This design was run with modified .lib files in place of the original ASAP7 PDK's. Gate delays, capacitances and power were changed (see the excerpt below), so these are not the results of the original ASAP7. The PDK's .lef, .gds and wire RC files are unchanged.

<file path="config.mk">
export PLATFORM = asap7
export DESIGN_NAME = put_block
export DESIGN_NICKNAME = d
export VERILOG_FILES = /design/src/rtl/put_block.sv
export SDC_FILE = /design/constraint.sdc
export NUM_CORES = 1
export LEC_CHECK = 0
export ABC_AREA = 0
export ABC_CLOCK_PERIOD_IN_PS = 4000
export BUFFER_PORTS_ARGS = -buffer_cell BUFx2_ASAP7_75t_R
export CAP_MARGIN = 30
export CORE_ASPECT_RATIO = 2
export CORE_MARGIN = 1.2
export CORE_UTILIZATION = 59
export CORNER = WC
export CTS_BUF_LIST = BUFx16f_ASAP7_75t_R
export DETAILED_ROUTE_END_ITERATION = 6
export PLACE_DENSITY = 0.79
export SYNTH_ARGS = -nofsm -noshare
export SYNTH_HDL_FRONTEND = slang
export SYNTH_SLANG_ARGS = --single-unit
export WC_NLDM_LIB_FILES = /design/modified/asap7sc7p5t_AO_RVT_SS_nldm_211120.lib /design/modified/asap7sc7p5t_INVBUF_RVT_SS_nldm_220122.lib /design/modified/asap7sc7p5t_OA_RVT_SS_nldm_211120.lib /design/modified/asap7sc7p5t_SIMPLE_RVT_SS_nldm_211120.lib /design/modified/asap7sc7p5t_SEQ_RVT_SS_nldm_220123.lib
</file>
<file path="constraint.sdc">
# times in ps, capacitances in fF
create_clock -name clk -period 4000 [get_ports clk]
set_clock_uncertainty 20 [all_clocks]
set_input_delay 600 -clock clk [delete_from_list [all_inputs] [get_ports clk]]
set_output_delay 600 -clock clk [all_outputs]
set_load 10 [all_outputs]
</file>
<file path="src/rtl/put_block.sv">
// put_block: writes a J x K block into a row-major matrix buffer, one element
// per memory access, either overwriting or accumulating into existing data.
// Elements outside the matrix bounds still take their cycles but issue no strobes.

`ifndef DATA_W
`define DATA_W 16
`endif
`ifndef J
`define J 2
`endif
`ifndef K
`define K 2
`endif

module put_block #(
  parameter int DATA_W = `DATA_W,
  parameter int J      = `J,
  parameter int K      = `K,
  parameter int ADDR_W = 10
) (
  input  logic                    clk,
  input  logic                    rst,
  input  logic                    start,
  input  logic                    accumulate,
  input  logic [9:0]              start_row,
  input  logic [9:0]              start_col,
  input  logic [9:0]              num_rows,
  input  logic [9:0]              num_cols,
  input  logic [J*K*DATA_W-1:0]   block_in,
  output logic [ADDR_W-1:0]       mem_addr,
  output logic                    mem_re,
  input  logic [DATA_W-1:0]       mem_rdata,
  output logic                    mem_we,
  output logic [DATA_W-1:0]       mem_wdata,
  output logic                    busy,
  output logic                    done
);

  typedef enum logic [1:0] {S_IDLE, S_RD, S_WR, S_DONE} state_t;

  localparam logic [9:0] I_LAST = 10'(J - 1);
  localparam logic [9:0] J_LAST = 10'(K - 1);

  state_t                  state_q, state_d;
  logic                    acc_q, acc_d;
  logic [9:0]              srow_q, srow_d;
  logic [9:0]              scol_q, scol_d;
  logic [9:0]              nrows_q, nrows_d;
  logic [9:0]              ncols_q, ncols_d;
  logic [J*K*DATA_W-1:0]   blk_q, blk_d;
  logic [9:0]              i_q, i_d;
  logic [9:0]              j_q, j_d;

  logic                    busy_q, busy_d;
  logic                    done_q, done_d;
  logic                    re_q, re_d;
  logic                    we_q, we_d;
  logic [ADDR_W-1:0]       addr_q, addr_d;
  logic [DATA_W-1:0]       elem_q, elem_d;

  logic [10:0]             row_sum;
  logic [10:0]             col_sum;
  logic                    in_range;
  logic [31:0]             addr_full;
  logic [DATA_W-1:0]       elem_sel;

  // State register
  always_ff @(posedge clk) begin
    if (!rst) state_q <= S_IDLE;
    else      state_q <= state_d;
  end

  // Next-state logic: transfer sequencing, input latching and element stepping
  always_comb begin
    state_d = state_q;
    acc_d   = acc_q;
    srow_d  = srow_q;
    scol_d  = scol_q;
    nrows_d = nrows_q;
    ncols_d = ncols_q;
    blk_d   = blk_q;
    i_d     = i_q;
    j_d     = j_q;
    case (state_q)
      S_IDLE, S_DONE: begin
        state_d = S_IDLE;
        if (start) begin
          acc_d   = accumulate;
          srow_d  = start_row;
          scol_d  = start_col;
          nrows_d = num_rows;
          ncols_d = num_cols;
          blk_d   = block_in;
          i_d     = '0;
          j_d     = '0;
          state_d = accumulate ? S_RD : S_WR;
        end
      end
      S_RD: state_d = S_WR;
      S_WR: begin
        if (i_q == I_LAST && j_q == J_LAST) begin
          state_d = S_DONE;
        end else begin
          if (j_q == J_LAST) begin
            j_d = '0;
            i_d = i_q + 10'd1;
          end else begin
            j_d = j_q + 10'd1;
          end
          state_d = acc_q ? S_RD : S_WR;
        end
      end
      default: state_d = S_IDLE;
    endcase
  end

  // Output logic: next-cycle strobes, address and element, computed from the next state
  always_comb begin
    row_sum   = {1'b0, srow_d} + {1'b0, i_d};
    col_sum   = {1'b0, scol_d} + {1'b0, j_d};
    in_range  = (row_sum < {1'b0, nrows_d}) && (col_sum < {1'b0, ncols_d});
    addr_full = 32'(row_sum) * 32'(ncols_d) + 32'(col_sum);
    elem_sel  = '0;
    for (int ii = 0; ii < J; ii++) begin
      for (int jj = 0; jj < K; jj++) begin
        if (i_d == 10'(ii) && j_d == 10'(jj))
          elem_sel = blk_d[(ii*K + jj)*DATA_W +: DATA_W];
      end
    end
    busy_d = (state_d == S_RD) || (state_d == S_WR);
    done_d = (state_d == S_DONE);
    re_d   = (state_d == S_RD) && in_range;
    we_d   = (state_d == S_WR) && in_range;
    addr_d = (re_d || we_d) ? addr_full[ADDR_W-1:0] : '0;
    elem_d = we_d ? elem_sel : '0;
  end

  // Datapath and output registers
  always_ff @(posedge clk) begin
    if (!rst) begin
      acc_q   <= 1'b0;
      srow_q  <= '0;
      scol_q  <= '0;
      nrows_q <= '0;
      ncols_q <= '0;
      blk_q   <= '0;
      i_q     <= '0;
      j_q     <= '0;
      busy_q  <= 1'b0;
      done_q  <= 1'b0;
      re_q    <= 1'b0;
      we_q    <= 1'b0;
      addr_q  <= '0;
      elem_q  <= '0;
    end else begin
      acc_q   <= acc_d;
      srow_q  <= srow_d;
      scol_q  <= scol_d;
      nrows_q <= nrows_d;
      ncols_q <= ncols_d;
      blk_q   <= blk_d;
      i_q     <= i_d;
      j_q     <= j_d;
      busy_q  <= busy_d;
      done_q  <= done_d;
      re_q    <= re_d;
      we_q    <= we_d;
      addr_q  <= addr_d;
      elem_q  <= elem_d;
    end
  end

  // Read data arrives in the WR cycle, so the accumulate add sits after the flops
  assign mem_wdata = we_q ? (acc_q ? elem_q + mem_rdata : elem_q) : '0;
  assign mem_addr  = addr_q;
  assign mem_re    = re_q;
  assign mem_we    = we_q;
  assign busy      = busy_q;
  assign done      = done_q;

endmodule

</file>
<file path="asap7_excerpts/config.mk">
# Some lines of asap7/config.mk
# The design's config.mk overrides what is set with ?=.
export DONT_USE_CELLS          = *x1p*_ASAP7* *xp*_ASAP7*
export DONT_USE_CELLS          += SDF* ICG*
export MIN_ROUTING_LAYER       ?= M2
export MIN_CLK_ROUTING_LAYER   ?= M4
export MAX_ROUTING_LAYER       ?= M7
</file>
<file path="asap7_excerpts/tech.lef">
# Some lines of asap7/lef/asap7_tech_1x_201209.lef
LAYER M1
  TYPE ROUTING ;
  DIRECTION VERTICAL ;
  PITCH 0.036 ;
  WIDTH 0.018 ;
END M1
LAYER M2
  TYPE ROUTING ;
  DIRECTION HORIZONTAL ;
  WIDTH 0.018 ;
  PITCH 0.045 0.036 ;
END M2
LAYER M3
  TYPE ROUTING ;
  DIRECTION VERTICAL ;
  PITCH 0.036 ;
  WIDTH 0.018 ;
END M3
LAYER M4
  TYPE ROUTING ;
  DIRECTION HORIZONTAL ;
  PITCH 0.048 ;
  WIDTH 0.024 ;
END M4
LAYER M5
  TYPE ROUTING ;
  DIRECTION VERTICAL ;
  PITCH 0.048 ;
  WIDTH 0.024 ;
END M5
LAYER M6
  TYPE ROUTING ;
  DIRECTION HORIZONTAL ;
  PITCH 0.064 ;
  WIDTH 0.032 ;
END M6
LAYER M7
  TYPE ROUTING ;
  DIRECTION VERTICAL ;
  PITCH 0.064 ;
  WIDTH 0.032 ;
  TYPE ROUTING ;
  DIRECTION VERTICAL ;
END M7
# Some lines of asap7/lef/asap7sc7p5t_28_R_1x_220121a.lef
SITE asap7sc7p5t
  CLASS CORE ;
  SIZE 0.054 BY 0.270 ;
END asap7sc7p5t
</file>
<file path="asap7_excerpts/setRC.tcl">
# Some lines of asap7/setRC.tcl
# Resistance in kohm and capacitance in fF, per um of wire. Final timing uses extracted values instead.
set_layer_rc -layer M2 -resistance 4.62311E-02 -capacitance 1.84542E-01
set_layer_rc -layer M3 -resistance 3.63251E-02 -capacitance 1.53955E-01
set_layer_rc -layer M4 -resistance 2.03083E-02 -capacitance 1.89434E-01
set_layer_rc -layer M5 -resistance 1.93005E-02 -capacitance 1.71593E-01
set_layer_rc -layer M6 -resistance 1.18619E-02 -capacitance 1.76146E-01
set_layer_rc -layer M7 -resistance 1.25311E-02 -capacitance 1.47030E-01
set_wire_rc -signal -resistance 3.23151E-02 -capacitance 1.73323E-01
set_wire_rc -clock -resistance 5.13971E-02 -capacitance 1.44549E-01
</file>
<file path="asap7_excerpts/modified/cells.lib">
/* modified .lib (not the original values) */
/* An excerpt, not the whole library; the values are the modified ones that the flow read. Cells:
   for some kinds of gate, the type with the most total area after synthesis (run 1). Some cells of
   the worst setup path after synthesis (run 1) are included. Some of that path's arcs have their
   delay table, with only the index points near the path's slews and loads. Of an arc's conditions,
   only those that set its delay on the path are kept. The other tables are samples, cut to their
   first index points. Units and nominal conditions, the same in each file, are given once.
   Everything else is left out. */
/* /design/modified/asap7sc7p5t_AO_RVT_SS_nldm_211120.lib (modified) */
library (asap7sc7p5t_AO_RVT_SS_nldm_211120) {
  delay_model : table_lookup;
  capacitive_load_unit (1,ff);
  leakage_power_unit : "1pW";
  time_unit : "1ps";
  voltage_unit : "1V";
  nom_voltage : 0.63;
  lu_table_template (delay_template_7x7_x1) {
    variable_1 : input_net_transition;
    variable_2 : total_output_net_capacitance;
  }
  cell (AO21x1_ASAP7_75t_R) {
    area : 0.08748;
    leakage_power () {
      value : 1084.99;
    }
    pin (Y) {
      direction : output;
      function : "(A1 * A2) + (B)";
      timing () {
        related_pin : "B";
        timing_sense : positive_unate;
        timing_type : combinational;
        when : "(!A1 * A2)";
        cell_fall (delay_template_7x7_x1) {
          index_1 ("20, 40, 80");
          index_2 ("2.88, 5.76, 11.52");
          values ( \
            "41.7715, 54.5261, 79.2429", \
            "45.9378, 58.7049, 83.4228", \
            "52.5092, 65.4562, 90.2141" \
          );
        }
      }
    }
    pin (A1) {
      direction : input;
      capacitance : 0.535086;
    }
    pin (A2) {
      direction : input;
      capacitance : 0.549382;
    }
    pin (B) {
      direction : input;
      capacitance : 0.550307;
    }
  }
}
/* /design/modified/asap7sc7p5t_INVBUF_RVT_SS_nldm_220122.lib (modified) */
library (asap7sc7p5t_INVBUF_RVT_SS_nldm_211120) {
  lu_table_template (delay_template_7x7_x1) {
    variable_1 : input_net_transition;
    variable_2 : total_output_net_capacitance;
  }
  cell (BUFx2_ASAP7_75t_R) {
    area : 0.0729;
    leakage_power () {
      value : 2187.64;
    }
    pin (Y) {
      direction : output;
      function : "A";
    }
    pin (A) {
      direction : input;
      capacitance : 0.582475;
    }
  }
  cell (BUFx4f_ASAP7_75t_R) {
    area : 0.11664;
    pin (Y) {
      direction : output;
      function : "A";
      timing () {
        related_pin : "A";
        timing_sense : positive_unate;
        timing_type : combinational;
        cell_rise (delay_template_7x7_x1) {
          index_1 ("20, 40, 80, 160");
          index_2 ("2.88, 5.76, 11.52");
          values ( \
            "48.3153, 57.1222, 73.2213", \
            "59.5464, 68.352, 84.4339", \
            "75.5711, 84.6658, 100.99", \
            "98.1399, 107.745, 124.359" \
          );
        }
      }
    }
    pin (A) {
      direction : input;
      capacitance : 1.0909;
    }
  }
  cell (INVx1_ASAP7_75t_R) {
    area : 0.04374;
    leakage_power () {
      value : 820.303;
    }
    pin (Y) {
      direction : output;
      function : "!A";
      timing () {
        related_pin : "A";
        timing_sense : negative_unate;
        timing_type : combinational;
        cell_fall (delay_template_7x7_x1) {
          index_1 ("40, 80");
          index_2 ("1.44, 2.88, 5.76");
          values ( \
            "25.6515, 34.7974, 50.001", \
            "35.1578, 47.9903, 66.865" \
          );
        }
      }
    }
    pin (A) {
      direction : input;
      capacitance : 0.706095;
    }
  }
}
/* /design/modified/asap7sc7p5t_OA_RVT_SS_nldm_211120.lib (modified) */
library (asap7sc7p5t_OA_RVT_SS_nldm_211120) {
  lu_table_template (delay_template_7x7_x1) {
    variable_1 : input_net_transition;
    variable_2 : total_output_net_capacitance;
  }
  cell (OA211x2_ASAP7_75t_R) {
    area : 0.11664;
    pin (Y) {
      direction : output;
      function : "(A1 * B * C) + (A2 * B * C)";
      timing () {
        related_pin : "C";
        timing_sense : positive_unate;
        timing_type : combinational;
        when : "(A1 * A2 * B)";
        cell_fall (delay_template_7x7_x1) {
          index_1 ("20, 40, 80");
          index_2 ("1.44, 2.88");
          values ( \
            "78.9351, 87.1777", \
            "88.659, 96.8554", \
            "108.384, 116.477" \
          );
        }
      }
    }
    pin (A1) {
      direction : input;
      capacitance : 0.443468;
    }
    pin (A2) {
      direction : input;
      capacitance : 0.471775;
    }
    pin (B) {
      direction : input;
      capacitance : 0.357643;
    }
    pin (C) {
      direction : input;
      capacitance : 0.367653;
    }
  }
  cell (OA21x2_ASAP7_75t_R) {
    area : 0.10206;
    leakage_power () {
      value : 2121.33;
    }
    pin (Y) {
      direction : output;
      function : "(A1 * B) + (A2 * B)";
    }
    pin (A1) {
      direction : input;
      capacitance : 0.502745;
    }
    pin (A2) {
      direction : input;
      capacitance : 0.532066;
    }
    pin (B) {
      direction : input;
      capacitance : 0.520976;
    }
  }
}
/* /design/modified/asap7sc7p5t_SIMPLE_RVT_SS_nldm_211120.lib (modified) */
library (asap7sc7p5t_SIMPLE_RVT_SS_nldm_211120) {
  lu_table_template (delay_template_7x7_x1) {
    variable_1 : input_net_transition;
    variable_2 : total_output_net_capacitance;
  }
  power_lut_template (power_template_7x7_x1) {
    variable_1 : input_transition_time;
    variable_2 : total_output_net_capacitance;
  }
  cell (AND2x2_ASAP7_75t_R) {
    area : 0.08748;
    leakage_power () {
      value : 2326.21;
    }
    pin (Y) {
      direction : output;
      function : "(A * B)";
      internal_power () {
        related_pin : "B";
        rise_power (power_template_7x7_x1) {
          index_1 ("5, 10, 20");
          index_2 ("1.44, 2.88");
          values ( \
            "0.188833, 0.197061", \
            "0.186524, 0.194207", \
            "0.181695, 0.18881" \
          );
        }
      }
    }
    pin (A) {
      direction : input;
      capacitance : 0.519095;
    }
    pin (B) {
      direction : input;
      capacitance : 0.56885;
    }
  }
  cell (AND3x1_ASAP7_75t_R) {
    area : 0.08748;
    pin (Y) {
      direction : output;
      function : "(A * B * C)";
      timing () {
        related_pin : "B";
        timing_sense : positive_unate;
        timing_type : combinational;
        cell_fall (delay_template_7x7_x1) {
          index_1 ("20, 40");
          index_2 ("0.72, 1.44, 2.88, 5.76");
          values ( \
            "31.232, 35.933, 44.5124, 61.0184", \
            "38.5173, 43.3459, 51.9462, 68.4925" \
          );
        }
      }
    }
    pin (A) {
      direction : input;
      capacitance : 0.636455;
    }
    pin (B) {
      direction : input;
      capacitance : 0.592914;
    }
    pin (C) {
      direction : input;
      capacitance : 0.591998;
    }
  }
  cell (FAx1_ASAP7_75t_R) {
    area : 0.20412;
    leakage_power () {
      value : 3075.25;
    }
    pin (CON) {
      direction : output;
      function : "(!A * !B) + (!A * !CI) + (!B * !CI)";
      timing () {
        related_pin : "A";
        timing_sense : negative_unate;
        timing_type : combinational;
        when : "(B * !CI)";
        cell_rise (delay_template_7x7_x1) {
          index_1 ("10, 20, 40, 80");
          index_2 ("0.72, 1.44");
          values ( \
            "27.9547, 36.43", \
            "30.6799, 39.1853", \
            "35.5619, 44.0741", \
            "43.3375, 52.9742" \
          );
        }
      }
    }
    pin (SN) {
      direction : output;
      function : "(A * B * !CI) + (A * !B * CI) + (!A * B * CI) + (!A * !B * !CI)";
    }
    pin (A) {
      direction : input;
      capacitance : 2.23629;
    }
    pin (B) {
      direction : input;
      capacitance : 2.44689;
    }
    pin (CI) {
      direction : input;
      capacitance : 1.85681;
    }
  }
  cell (NAND2x1_ASAP7_75t_R) {
    area : 0.08748;
    leakage_power () {
      value : 1274.88;
    }
    pin (Y) {
      direction : output;
      function : "(!A) + (!B)";
      timing () {
        related_pin : "A";
        timing_sense : negative_unate;
        timing_type : combinational;
        cell_rise (delay_template_7x7_x1) {
          index_1 ("5, 10, 20");
          index_2 ("1.44, 2.88");
          values ( \
            "19.883, 29.2549", \
            "21.5823, 30.9931", \
            "25.1208, 34.5319" \
          );
        }
      }
    }
    pin (A) {
      direction : input;
      capacitance : 1.06363;
    }
    pin (B) {
      direction : input;
      capacitance : 1.06311;
    }
  }
  cell (NOR2x1_ASAP7_75t_R) {
    area : 0.08748;
    leakage_power () {
      value : 865.619;
    }
    pin (Y) {
      direction : output;
      function : "(!A * !B)";
      timing () {
        related_pin : "B";
        timing_sense : negative_unate;
        timing_type : combinational;
        cell_fall (delay_template_7x7_x1) {
          index_1 ("80, 160");
          index_2 ("0.72, 1.44");
          values ( \
            "24.8256, 31.3464", \
            "34.2104, 43.105" \
          );
        }
      }
      internal_power () {
        related_pin : "B";
        rise_power (power_template_7x7_x1) {
          index_1 ("5, 10, 20");
          index_2 ("0.72, 1.44");
          values ( \
            "0.204132, 0.207103", \
            "0.198659, 0.202222", \
            "0.194243, 0.197142" \
          );
        }
      }
    }
    pin (A) {
      direction : input;
      capacitance : 0.864989;
    }
    pin (B) {
      direction : input;
      capacitance : 0.879202;
    }
  }
  cell (OR3x1_ASAP7_75t_R) {
    area : 0.08748;
    leakage_power () {
      value : 925.34;
    }
    pin (Y) {
      direction : output;
      function : "(A) + (B) + (C)";
    }
    pin (A) {
      direction : input;
      capacitance : 0.730408;
    }
    pin (B) {
      direction : input;
      capacitance : 0.679501;
    }
    pin (C) {
      direction : input;
      capacitance : 0.680194;
    }
  }
  cell (OR4x1_ASAP7_75t_R) {
    area : 0.10206;
    pin (Y) {
      direction : output;
      function : "(A) + (B) + (C) + (D)";
      timing () {
        related_pin : "D";
        timing_sense : positive_unate;
        timing_type : combinational;
        cell_fall (delay_template_7x7_x1) {
          index_1 ("5, 10, 20, 40");
          index_2 ("0.72, 1.44");
          values ( \
            "75.6532, 84.0271", \
            "77.0204, 85.4123", \
            "79.4077, 87.8105", \
            "83.6461, 92.0587" \
          );
        }
      }
    }
    pin (A) {
      direction : input;
      capacitance : 0.736804;
    }
    pin (B) {
      direction : input;
      capacitance : 0.67814;
    }
    pin (C) {
      direction : input;
      capacitance : 0.672784;
    }
    pin (D) {
      direction : input;
      capacitance : 0.698178;
    }
  }
  cell (XNOR2x2_ASAP7_75t_R) {
    area : 0.16038;
    leakage_power () {
      value : 1967.98;
    }
    pin (Y) {
      direction : output;
      function : "(A * B) + (!A * !B)";
      timing () {
        related_pin : "A";
        timing_sense : negative_unate;
        timing_type : combinational;
        when : "!B";
        cell_rise (delay_template_7x7_x1) {
          index_1 ("10, 20, 40");
          index_2 ("2.88, 5.76, 11.52");
          values ( \
            "52.607, 62.7168, 82.3138", \
            "55.2431, 65.3669, 84.9512", \
            "60.018, 70.1564, 89.7357" \
          );
        }
      }
    }
    pin (A) {
      direction : input;
      capacitance : 1.27209;
    }
    pin (B) {
      direction : input;
      capacitance : 1.2109;
    }
  }
}
/* /design/modified/asap7sc7p5t_SEQ_RVT_SS_nldm_220123.lib (modified) */
library (asap7sc7p5t_SEQ_RVT_SS_nldm_220123) {
  lu_table_template (delay_template_7x7) {
    variable_1 : input_net_transition;
    variable_2 : total_output_net_capacitance;
  }
  power_lut_template (passive_power_template_7x1) {
    variable_1 : input_transition_time;
  }
  cell (DFFHQNx1_ASAP7_75t_R) {
    area : 0.2916;
    leakage_power () {
      value : 2455.63;
    }
    pin (QN) {
      direction : output;
      function : "IQN";
      timing () {
        related_pin : "CLK";
        timing_sense : non_unate;
        timing_type : rising_edge;
        cell_rise (delay_template_7x7) {
          index_1 ("5, 10, 20");
          index_2 ("0.72, 1.44");
          values ( \
            "63.382, 70.4119", \
            "65.0445, 72.0696", \
            "68.4302, 75.4509" \
          );
        }
      }
    }
    pin (CLK) {
      direction : input;
      capacitance : 0.504701;
      internal_power () {
        when : "(!D * !QN)";
        fall_power (passive_power_template_7x1) {
          index_1 ("5, 10, 20");
          values ( \
            "0.613771, 0.610911, 0.605339" \
          );
        }
      }
    }
    pin (D) {
      direction : input;
      capacitance : 0.59294;
    }
    ff (IQN,IQNN) {
      clocked_on : "CLK";
      next_state : "!D";
    }
  }
}
</file>
The following results are with the modified .lib, not the original.
---- Use of the excerpt's cells after synthesis (run 1) ----
instances and area
  library cell      number  total area (sq um)
  DFFHQNx1          157     45.781
  NOR2x1            146     12.772
  AND2x2            134     11.722
  AO21x1            121     10.585
  FAx1              44      8.981
  XNOR2x2           51      8.179
  INVx1             126     5.511
  AND3x1            47      4.112
  BUFx2             54      3.937
  OA21x2            38      3.878
  NAND2x1           43      3.762
  OR3x1             36      3.149
  OA211x2           13      1.516
  OR4x1             10      1.021
  BUFx4f            5       0.583
  other types (31)  251     34.773
  total             1,276   160.263

---- Worst setup path after synthesis (run 1), arc by arc ----
OpenSTA, ideal clock, no wires.
launch
  path kind ............................... in2reg
  input arrival ........................... 600.0 ps
arcs
  library cell     arc     edge in and out  slew at the input (ps)  fanout  output load (fF)  cell delay (ps)  output arrival (ps)
  NAND2x1          A->Y    fall->rise       0.0                     4       2.76              26.7             626.7
  BUFx4f           A->Y    rise->rise       49.7                    10      7.68              77.7             704.4
  BUFx3            A->Y    rise->rise       56.8                    10      8.09              90.1             794.5
  BUFx3            A->Y    rise->rise       75.5                    10      6.78              93.2             887.7
  BUFx2            A->Y    rise->rise       66.4                    10      7.70              109.0            996.7
  BUFx3            A->Y    rise->rise       101.9                   10      8.69              108.6            1,105.3
  NOR2x1           B->Y    rise->fall       82.1                    1       0.55              23.5             1,128.8
  AO21x1           B->Y    fall->fall       22.9                    2       3.11              43.4             1,172.2
  FAx1             A->CON  fall->rise       34.5                    1       0.71              34.0             1,206.3
  INVx1            A->Y    rise->fall       53.9                    1       2.45              36.2             1,242.5
  FAx1             B->CON  fall->rise       39.6                    1       0.71              37.3             1,279.8
  INVx1            A->Y    rise->fall       51.9                    3       3.04              39.7             1,319.5
  [13 not listed]  n/a     n/a              n/a                     n/a     n/a               n/a              n/a
  XNOR2x2          B->Y    rise->fall       20.6                    1       1.09              57.5             2,051.4
  XNOR2x2          B->Y    fall->fall       18.2                    1       1.27              44.5             2,095.8
  XNOR2x2          A->Y    fall->rise       19.0                    3       2.95              55.2             2,151.1
  XNOR2x2          A->Y    rise->fall       31.4                    1       0.70              59.4             2,210.5
  OR4x1            D->Y    fall->fall       16.0                    2       1.24              84.5             2,295.0
  OA211x2          C->Y    fall->fall       37.4                    2       1.55              88.0             2,383.0
  OR4x1            C->Y    fall->fall       32.9                    2       1.51              90.1             2,473.1
  AND4x1           C->Y    fall->fall       41.0                    2       1.54              46.1             2,519.1
  OR3x1            C->Y    fall->fall       25.7                    2       1.65              72.1             2,591.2
  AND3x1           B->Y    fall->fall       37.5                    2       1.68              43.8             2,635.0
  OR3x1            B->Y    fall->fall       25.7                    1       0.58              60.9             2,696.0
  AND3x1           B->Y    fall->fall       23.3                    1       0.59              31.6             2,727.5
at the end point
  data arrival time ....................... 2,727.5 ps
  required time ........................... 3,971.2 ps
  slack ................................... 1,243.7 ps

The following results are with the modified .lib, not the original.
==> flow_summary.yaml, run 1 <==
clocking:
  clockBufferDepth: 2
  cts.repair_timing.setup_buffer_count: 0
  clkSlewWorstSetupHoldPaths_ps: 33
  number_of_buffers_inserted_during_clock_tree_synthesis: 17
  cts_hold_buf: 0
  numClockSinks: 157
  cts_tree: "built"
  cts_root_buffer: "BUFx16f_ASAP7_75t_R"
  cts_resized: 0
  cts.htree.levels: 4
  clk_latency_ps: 162
synth:
  commonest_cells_post_synth: "DFFHQNx1_ASAP7_75t_R, NOR2x1_ASAP7_75t_R, AND2x2_ASAP7_75t_R, INVx1_ASAP7_75t_R, AO21x1_ASAP7_75t_R"
  syn-instance-count: 1276
  synth.most_common_cell: "DFFHQNx1_ASAP7_75t_R"
  synth-seq-area-share: 0.286
  post-synth-top-area-cell: "DFFHQNx1_ASAP7_75t_R"
  synth_fp_nets: 1444
  ys_seq_elements: 157
  syn_avg_cell_area_um2: 0.126
  postSynth.topFlopCell: "DFFHQNx1_ASAP7_75t_R"
  netlist-cell-type-count: 46
  proportion_of_register_bits_with_asynchronous_set_or_reset_after_synthesis: 0
  synthDominantCellAreaShare: 0.286
  syn_area_um2: 160
  yosysWarnings: 1
  synth.area.top_cells: "DFFHQNx1_ASAP7_75t_R, NOR2x1_ASAP7_75t_R, AND2x2_ASAP7_75t_R"
placement:
  placed_cells: 1537
  hpwl_um: 3060
  placement.io_buffers: 153
  place.gp.congestion: 0.644
  pre_cts_slack_ps: 1152
worst_setup_path:
  worst-endpoint-required_ps: 4121
  r2r_setup_slk_ps: 1526
  worst_path_max_delay_cell: "BUFx5_ASAP7_75t_R"
  timing.critical_path.fanout_max: 54
  worst_path_largest_cell_delay_ps: 231
  crit_arrival_ps: 2828
  crit_path_end_kind: "flip-flop"
  timing.rr.end: "mem_addr[9]"
  worstSetupStartpointType: "input port"
  crit_type: "in2reg"
  timing.rr.start: "state_q[1]"
  reg2reg_depth: 29
floorplan:
  design.portCount: 154
  chipWidth_um: 14.1
  fp.dieArea_um2: 361
  fp-row-count: 85
  floorplan.initialDensity: 0.601
  die_boundary_height_um: 25.7
  coreArea_um2: 266
run_status:
  outcome: "complete, no violations"
sta:
  maxSlewViolCount: 0
  setup-tns-final_ps: 0
  layout_setup_ws_ps: 1293
  fin_crit_sh: 0.677
  setup_violations: 0
  timing.max_slew.rel_slack: 0.123
  finalHoldViolations: 0
  final_period_minus_worst_setup_slack_ps: 2707
  grt_setup_unrepaired: "no"
  maximum_achievable_frequency_mhz: 369
  timing_worst_slew_pin_value_ps: 281
hold_path:
  class_of_the_tightest_hold_or_removal_check: "reg2reg"
  worstHoldPathCells: 1
  timing.hold.worst.start: "blk_q[62]"
  holdPathEnd: "blk_q[62]"
final_layout:
  antenna_cells: 0
  post_layout_instance_count_excluding_filler_cells: 1569
  layout-drive-gt1-share: 0.379
  post-route-util: 0.669
  syn_to_final_growth_pct: 11.2
  multi_input_area_um2: 103
  net_count_final: 1554
  seq_cell_area_um2: 45.8
  n_fill_cell: 1470
global_route:
  global_route.overflow_total: 0
  via_count_of_the_first_global_routing_pass: 11200
  largest_net_degree_at_the_start_of_global_routing: 55
  global_route_wire_length_before_repair_um: 5740
  grt.total_usage: 0.128
drt:
  drt.antenna.violating_nets: 0
  post_drt_wl_per_cell_um: 2.41
  vias_per_cell: 7.41
  detailedRoute.firstPassIterationCount: 4
  detailroute.via_count: 11600
  route.detailed.drc: 0
  postRouteWirelength_um: 3780
  initialDrtViolationCount: 340
pwr:
  power_density_nw_per_um2: 1130
  static-leakage-power_nw: 1920
  worst_ir_drop_vdd_mv: 0.446
run:
  max_cap_viol_count: 0
==> sequential cells by signal, summed over array words and instances, names as in the netlist, 10 cells and up <==
register,count
blk_q,64
elem_q,16
i_q,10
j_q,10
mem_addr,10
ncols_q,10
nrows_q,10
scol_q,10
srow_q,10
==> critical path, delay by kind of cell <==
family / cells / cell delay, ps
fa+ha+maj: 6 / 515
xor+xnor: 4 / 267
compound gates: 4 / 250
simple gates: 10 / 642
buf+inv: 5 / 522
==> where the power goes <==
| part | leakage [nW] | switching [mW] | internal, mW | total [mW] |
|---|---|---|---|---|
| combinational | 1420 | 0.0440 | 0.0448 | 0.0902 |
| clock | 167 | 0.0188 | 0.0346 | 0.0536 |
| sequential | 328 | 0.00163 | 0.0559 | 0.0579 |
==> per-stage QoR <==
stage	hold WS [ps]	instance area, um2	power (mW)
after global routing	64.8	178	0.206
after detailed placement	61.2	171	0.150
after global placement	60.8	171	0.148
final	62.2	178	0.202
after floorplan	58.7	160	0.141
after CTS	62.6	178	0.201
==> kinds of logic after synthesis <==
group	share of synthesized area
buf+inv	0.0727
fa+ha+maj	0.0872
simple gates	0.257
xor+xnor	0.0680
compound gates	0.229
flops	0.286
==> metal layers <==
layer  routed length [um]  up-vias  GRT usage
M1                      -     4414          -
M2                   1070     6370      0.212
M3                   2200      682      0.313
M4                    284      156     0.0325
M5                    221        0     0.0530
M6                      0        0          0
M7                      0        -          0
==> cell usage in the layout (no fill, tap or decap), drive strengths merged, types with 2 or more instances in the layout <==
cell / count
AND4: 7
BUF: 181
AOI21: 20
NAND2: 43
AND2: 134
AOI22: 6
OA21: 38
NOR3: 2
OA31: 6
XNOR2: 51
AO32: 20
OR2: 20
AO22: 2
OA22: 3
OA211: 13
OR5: 7
DFFHQN: 157
AO31: 4
AND3: 47
OAI21: 24
AO221: 8
XOR2: 17
AOI211: 35
AO211: 5
AO21: 121
OR4: 11
NOR2: 146
MAJ: 38
AND5: 2
FA: 44
INV: 141
NAND3: 4
OR3: 36
OAI22: 3
==> final cells by class <==
type                       instances  share of cell area
sequential                       157               0.257
multi-input combinational        920               0.577
clock inverter                    14             0.00614
clock buffer                      18              0.0324
tap                              170              0.0278
timing repair buffer             163              0.0682
inverter                         127              0.0315
==> worst max path at each step <==
stage	start	to	slack (ps)
final	start	mem_addr[9]	1293
after detailed placement	start	mem_addr[9]	1152
after floorplan	start	mem_addr[9]	1244
after global placement	start	mem_addr[9]	1182
after global routing	start	mem_addr[9]	1232
after CTS	start	mem_addr[9]	1307
(Power assumes the default switching activity.)
==> run 2, diff against run 1 <==
ABC_CLOCK_PERIOD_IN_PS = 2620   (was 4000)
clock period = 2620 ps   (was 4000 ps; I/O delays follow)
The following results are with the modified .lib, not the original.
==> run 2 against run 1 <==
Effect of this change:
- cell count did not move
- worst setup slack got worse by 1000 ps
- sequential share of layout area fell by 0.27 points
- sequential power rose by 52%
- critical path type unchanged
- first-iteration DRC count fell by 20%
- register-to-register slack got worse by 1200 ps
- power rose by 61%
- clock power rose by 85%
- utilization rose by 0.72 points
- non-clock buffer count did not move
- wire length fell by 0.26%
- flip-flop and latch count did not move
==> flow_summary.yaml, run 2 (same netlist as run 1, synthesis figures left out) <==
sta:
  timing_worst_slew_pin_value_ps: 267
  setup_violations: 0
  fin_crit_sh: 0.898
  maxSlewViolCount: 0
  maximum_achievable_frequency_mhz: 425
  final_period_minus_worst_setup_slack_ps: 2354
  setup-tns-final_ps: 0
  grt_setup_unrepaired: "no"
  layout_setup_ws_ps: 266
  finalHoldViolations: 0
  timing.max_slew.rel_slack: 0.166
clocking:
  cts_root_buffer: "BUFx16f_ASAP7_75t_R"
  number_of_buffers_inserted_during_clock_tree_synthesis: 17
  clockBufferDepth: 2
  cts_hold_buf: 0
  cts_tree: "built"
  clk_latency_ps: 169
  clkSlewWorstSetupHoldPaths_ps: 36
  cts_resized: 0
  cts.repair_timing.setup_buffer_count: 0
  numClockSinks: 157
  cts.htree.levels: 4
worst_setup_path:
  crit_arrival_ps: 2484
  timing.critical_path.fanout_max: 48
  worst-endpoint-required_ps: 2750
  worst_path_largest_cell_delay_ps: 160
  crit_path_end_kind: "flip-flop"
  worstSetupStartpointType: "input port"
  crit_type: "in2reg"
  reg2reg_depth: 29
  worst_path_max_delay_cell: "BUFx10_ASAP7_75t_R"
placement:
  placed_cells: 1537
  place.gp.congestion: 0.656
  placedInstanceArea_um2: 171
  hpwl_um: 3050
  placement.io_buffers: 153
  pre_cts_slack_ps: 129
final_layout:
  largest_register_ff_count: 64
  layout-drive-gt1-share: 0.380
  max_flop_register: "blk_q"
  biggestRegsByFlops: "blk_q x64, elem_q x16"
  finish.instance_area_um2: 180
  syn_to_final_growth_pct: 12.4
  net_count_final: 1554
  layout_common_cells: "DFFHQNx1_ASAP7_75t_R, BUFx2_ASAP7_75t_R, NOR2x1_ASAP7_75t_R, AND2x2_ASAP7_75t_R, INVx1_ASAP7_75t_R"
  post_layout_instance_count_excluding_filler_cells: 1569
  antenna_cells: 0
pwr:
  static-leakage-power_nw: 1960
  worst_ir_drop_vdd_mv: 0.675
  power_density_nw_per_um2: 1800
floorplan:
  fp.dieArea_um2: 361
  floorplan.initialDensity: 0.601
  design.portCount: 154
  fp-row-count: 85
  coreArea_um2: 266
  chipWidth_um: 14.1
  die_boundary_height_um: 25.7
global_route:
  via_count_of_the_first_global_routing_pass: 11200
  grt.total_usage: 0.128
  largest_net_degree_at_the_start_of_global_routing: 53
  global_route.overflow_total: 0
  global_route_wire_length_before_repair_um: 5730
drt:
  detailedRoute.firstPassIterationCount: 4
  detailroute.via_count: 11400
  initialDrtViolationCount: 272
  route.detailed.drc: 0
  drt.antenna.violating_nets: 0
  post_drt_wl_per_cell_um: 2.40
  vias_per_cell: 7.29
  postRouteWirelength_um: 3770
run_status:
  outcome: "complete, no violations"
run:
  max_cap_viol_count: 0
hold_path:
  worstHoldPathCells: 1
  class_of_the_tightest_hold_or_removal_check: "reg2reg"
==> run 2: worst paths after layout <==
kind | from | end | slack, ps
worst max-delay path | start | mem_addr[9] | 266
worst min-delay path | blk_q[49] | blk_q[49] | 62
worst max register to register | state_q[0] | mem_addr[9] | 282
worst min register to register | blk_q[49] | blk_q[49] | 62
==> run 2: metal layers <==
metal,up-vias,wire (um),GRT usage
M7,-,10,0.00290
M4,152,297,0.0308
M6,2,0,0
M5,2,234,0.0593
M1,4414,-,-
M2,6212,1070,0.213
M3,658,2160,0.306
==> run 2: power breakdown <==
part	switching, mW	leakage (nW)	total (mW)	internal [mW]
Sequential	0.00257	328	0.0882	0.0853
Clock	0.0296	211	0.0989	0.0691
Combinational	0.0672	1420	0.137	0.0684
==> run 2: final cells by class <==
class                      count  area [um2]
fill                        1417        86.3
sequential                   157        45.8
inverter                     127        5.61
multi-input combinational    920         103
clock buffer                  24        7.70
tap                          170        4.96
timing repair buffer         163        12.3
clock inverter                 8       0.962
==> run 2: per-stage QoR <==
stage          hold slack, ps   util  power (mW)
6_report                 61.7  0.676       0.324
5_1_grt                  64.5  0.676       0.331
4_1_cts                  62.4  0.676       0.324
3_5_place_dp             61.1  0.643       0.227
3_3_place_gp             60.8  0.643       0.226
2_1_floorplan            58.7      -       0.215
==> run 2: critical path, delay by kind of cell <==
kind	cells	cell delay, ps
buf+inv	4	309
fa+ha+maj	6	525
simple gates	10	648
compound gates	5	317
xor+xnor	4	268
==> run 3, diff against run 2 <==
CAP_MARGIN = 20   (was 30)
CTS_BUF_LIST = BUFx4_ASAP7_75t_R BUFx8_ASAP7_75t_R   (was BUFx16f_ASAP7_75t_R)
CTS_CLUSTER_DIAMETER = 8   (was unset)
The following results are with the modified .lib, not the original.
==> run 3 against run 2 <==
Effect of this change:
- via count up 0.68%
- count of clock-buffer cells in the layout down 7
- largest power group unchanged
- flip-flop and latch count unchanged
- global-route usage down 0.11 points
- worst setup slack better by 22 ps
- first-iteration DRC count down 2.9%
- sequential share of layout area up 0.59 points
- largest cell class unchanged
- critical endpoint unchanged
- clock power down 47%
- final area down 2.3%
==> flow_summary.yaml, run 3 (same netlist as run 1, synthesis figures left out) <==
sta:
  setup-tns-final_ps: 0
  maxSlewViolCount: 0
  timing.max_slew.rel_slack: 0.149
  fin_crit_sh: 0.890
  grt_setup_unrepaired: "no"
  finalHoldViolations: 0
  maximum_achievable_frequency_mhz: 429
  final_period_minus_worst_setup_slack_ps: 2332
  setup_violations: 0
  timing_worst_slew_pin_value_ps: 272
floorplan:
  fp.dieArea_um2: 361
  chipWidth_um: 14.1
  floorplan.initialDensity: 0.601
  fp-row-count: 85
  die_boundary_height_um: 25.7
  coreArea_um2: 266
  design.portCount: 154
drt:
  detailedRoute.firstPassIterationCount: 4
  postRouteWirelength_um: 3750
  drt.antenna.violating_nets: 0
  initialDrtViolationCount: 264
  detailroute.wirelength.m4_um: 311
  detailroute.via_count: 11500
  route.detailed.drc: 0
  post_drt_wl_per_cell_um: 2.39
  routed-wl-m3_um: 2130
  vias_per_cell: 7.34
  drt-m2-wl_um: 1040
global_route:
  largest_net_degree_at_the_start_of_global_routing: 53
  global_route_wire_length_before_repair_um: 5670
  via_count_of_the_first_global_routing_pass: 11200
  global_route.overflow_total: 0
  grt.total_usage: 0.126
worst_setup_path:
  crit_arrival_ps: 2485
  crit_path_end_kind: "flip-flop"
  worst_path_max_delay_cell: "BUFx10_ASAP7_75t_R"
  worst-endpoint-required_ps: 2773
  crit_type: "in2reg"
  worst_path_largest_cell_delay_ps: 161
  timing.critical_path.fanout_max: 48
  worstSetupStartpointType: "input port"
final_layout:
  layout_common_cells: "DFFHQNx1_ASAP7_75t_R, BUFx2_ASAP7_75t_R, NOR2x1_ASAP7_75t_R, AND2x2_ASAP7_75t_R, INVx1_ASAP7_75t_R"
  seq_cell_area_um2: 45.8
  post_layout_instance_count_excluding_filler_cells: 1569
  biggestRegsByFlops: "blk_q x64, elem_q x16"
  syn_to_final_growth_pct: 9.82
  largest_register_ff_count: 64
  net_count_final: 1554
  n_fill_cell: 1442
  antenna_cells: 0
  layout-drive-gt1-share: 0.380
  multi_input_area_um2: 103
  max_flop_register: "blk_q"
clocking:
  cts_root_buffer: "BUFx8_ASAP7_75t_R"
  cts_tree: "built"
  clkSlewWorstSetupHoldPaths_ps: 50
  cts.repair_timing.setup_buffer_count: 0
  clockBufferDepth: 2
  cts_resized: 0
  numClockSinks: 157
  clk_latency_ps: 185
  cts.htree.levels: 4
  cts_hold_buf: 0
  number_of_buffers_inserted_during_clock_tree_synthesis: 17
pwr:
  power_density_nw_per_um2: 1570
  static-leakage-power_nw: 1840
  worst_ir_drop_vdd_mv: 0.490
placement:
  placed_cells: 1537
  placement.io_buffers: 153
  hpwl_um: 3050
  place.gp.congestion: 0.656
hold_path:
  class_of_the_tightest_hold_or_removal_check: "reg2reg"
run_status:
  outcome: "complete, no violations"
run:
  max_cap_viol_count: 0
-- run 3: changes by cell type in the layout (fill, tap and decap cells not counted) --
cell / delta
BUFx8_ASAP7_75t_R: +17
BUFx16f_ASAP7_75t_R: -24
INVx4_ASAP7_75t_R: +7
-- run 3: through the flow --
stage | worst slack [ps] | util | hold WS (ps) | area, um2 | total power, mW
6_report | 288 | 0.661 | 61.7 | 176 | 0.277
5_1_grt | 243 | 0.661 | 63.9 | 176 | 0.284
4_1_cts | 314 | 0.661 | 62.4 | 176 | 0.277
3_5_place_dp | 129 | 0.643 | 61.1 | 171 | 0.227
3_3_place_gp | 161 | 0.643 | 60.8 | 171 | 0.226
2_1_floorplan | 70.7 | - | 58.7 | 160 | 0.215
-- run 3: final cells by class --
type,instances,share of cell area
clock inverters,15,0.00895
clock buffers,17,0.0169
well taps,170,0.0282
inverters,127,0.0319
flip-flops and latches,157,0.260
multi-input cells,920,0.584
repair buffers,163,0.0697
-- run 3: final timing paths --
| kind | start | to | slack, ps | cells after the start |
|---|---|---|---|---|
| worst max register to register | state_q[0] | mem_addr[9] | 291 | 29 |
| worst min register to register | blk_q[55] | blk_q[55] | 62 | 1 |
| worst max-delay path | start | mem_addr[9] | 288 | 29 |
| worst min-delay path | blk_q[55] | blk_q[55] | 62 | 1 |
-- run 3: report_power, final --
group / leakage, nW / total, mW / internal (mW) / switching (mW)
logic: 1420 / 0.137 / 0.0684 / 0.0672
registers: 328 / 0.0880 / 0.0851 / 0.00256
clock network: 90.8 / 0.0521 / 0.0260 / 0.0259
-- run 3: critical path: cells and delay by family --
| kind | cells | cell delay, ps |
|---|---|---|
| AO/OA/AOI/OAI | 5 | 317 |
| XOR/XNOR | 4 | 268 |
| adder cells (fa/ha/maj) | 6 | 525 |
| buffers and inverters | 4 | 310 |
| AND/OR/NAND/NOR | 10 | 647 |
-- run 3: per-layer routing --
layer,share of wire,global-route usage,vias up
M7,0.0056,0.00580,-
M6,0.00027,0,4
M5,0.063,0.0583,4
M4,0.083,0.0319,157
M3,0.57,0.301,667
M2,0.28,0.212,6272
M1,-,-,4414
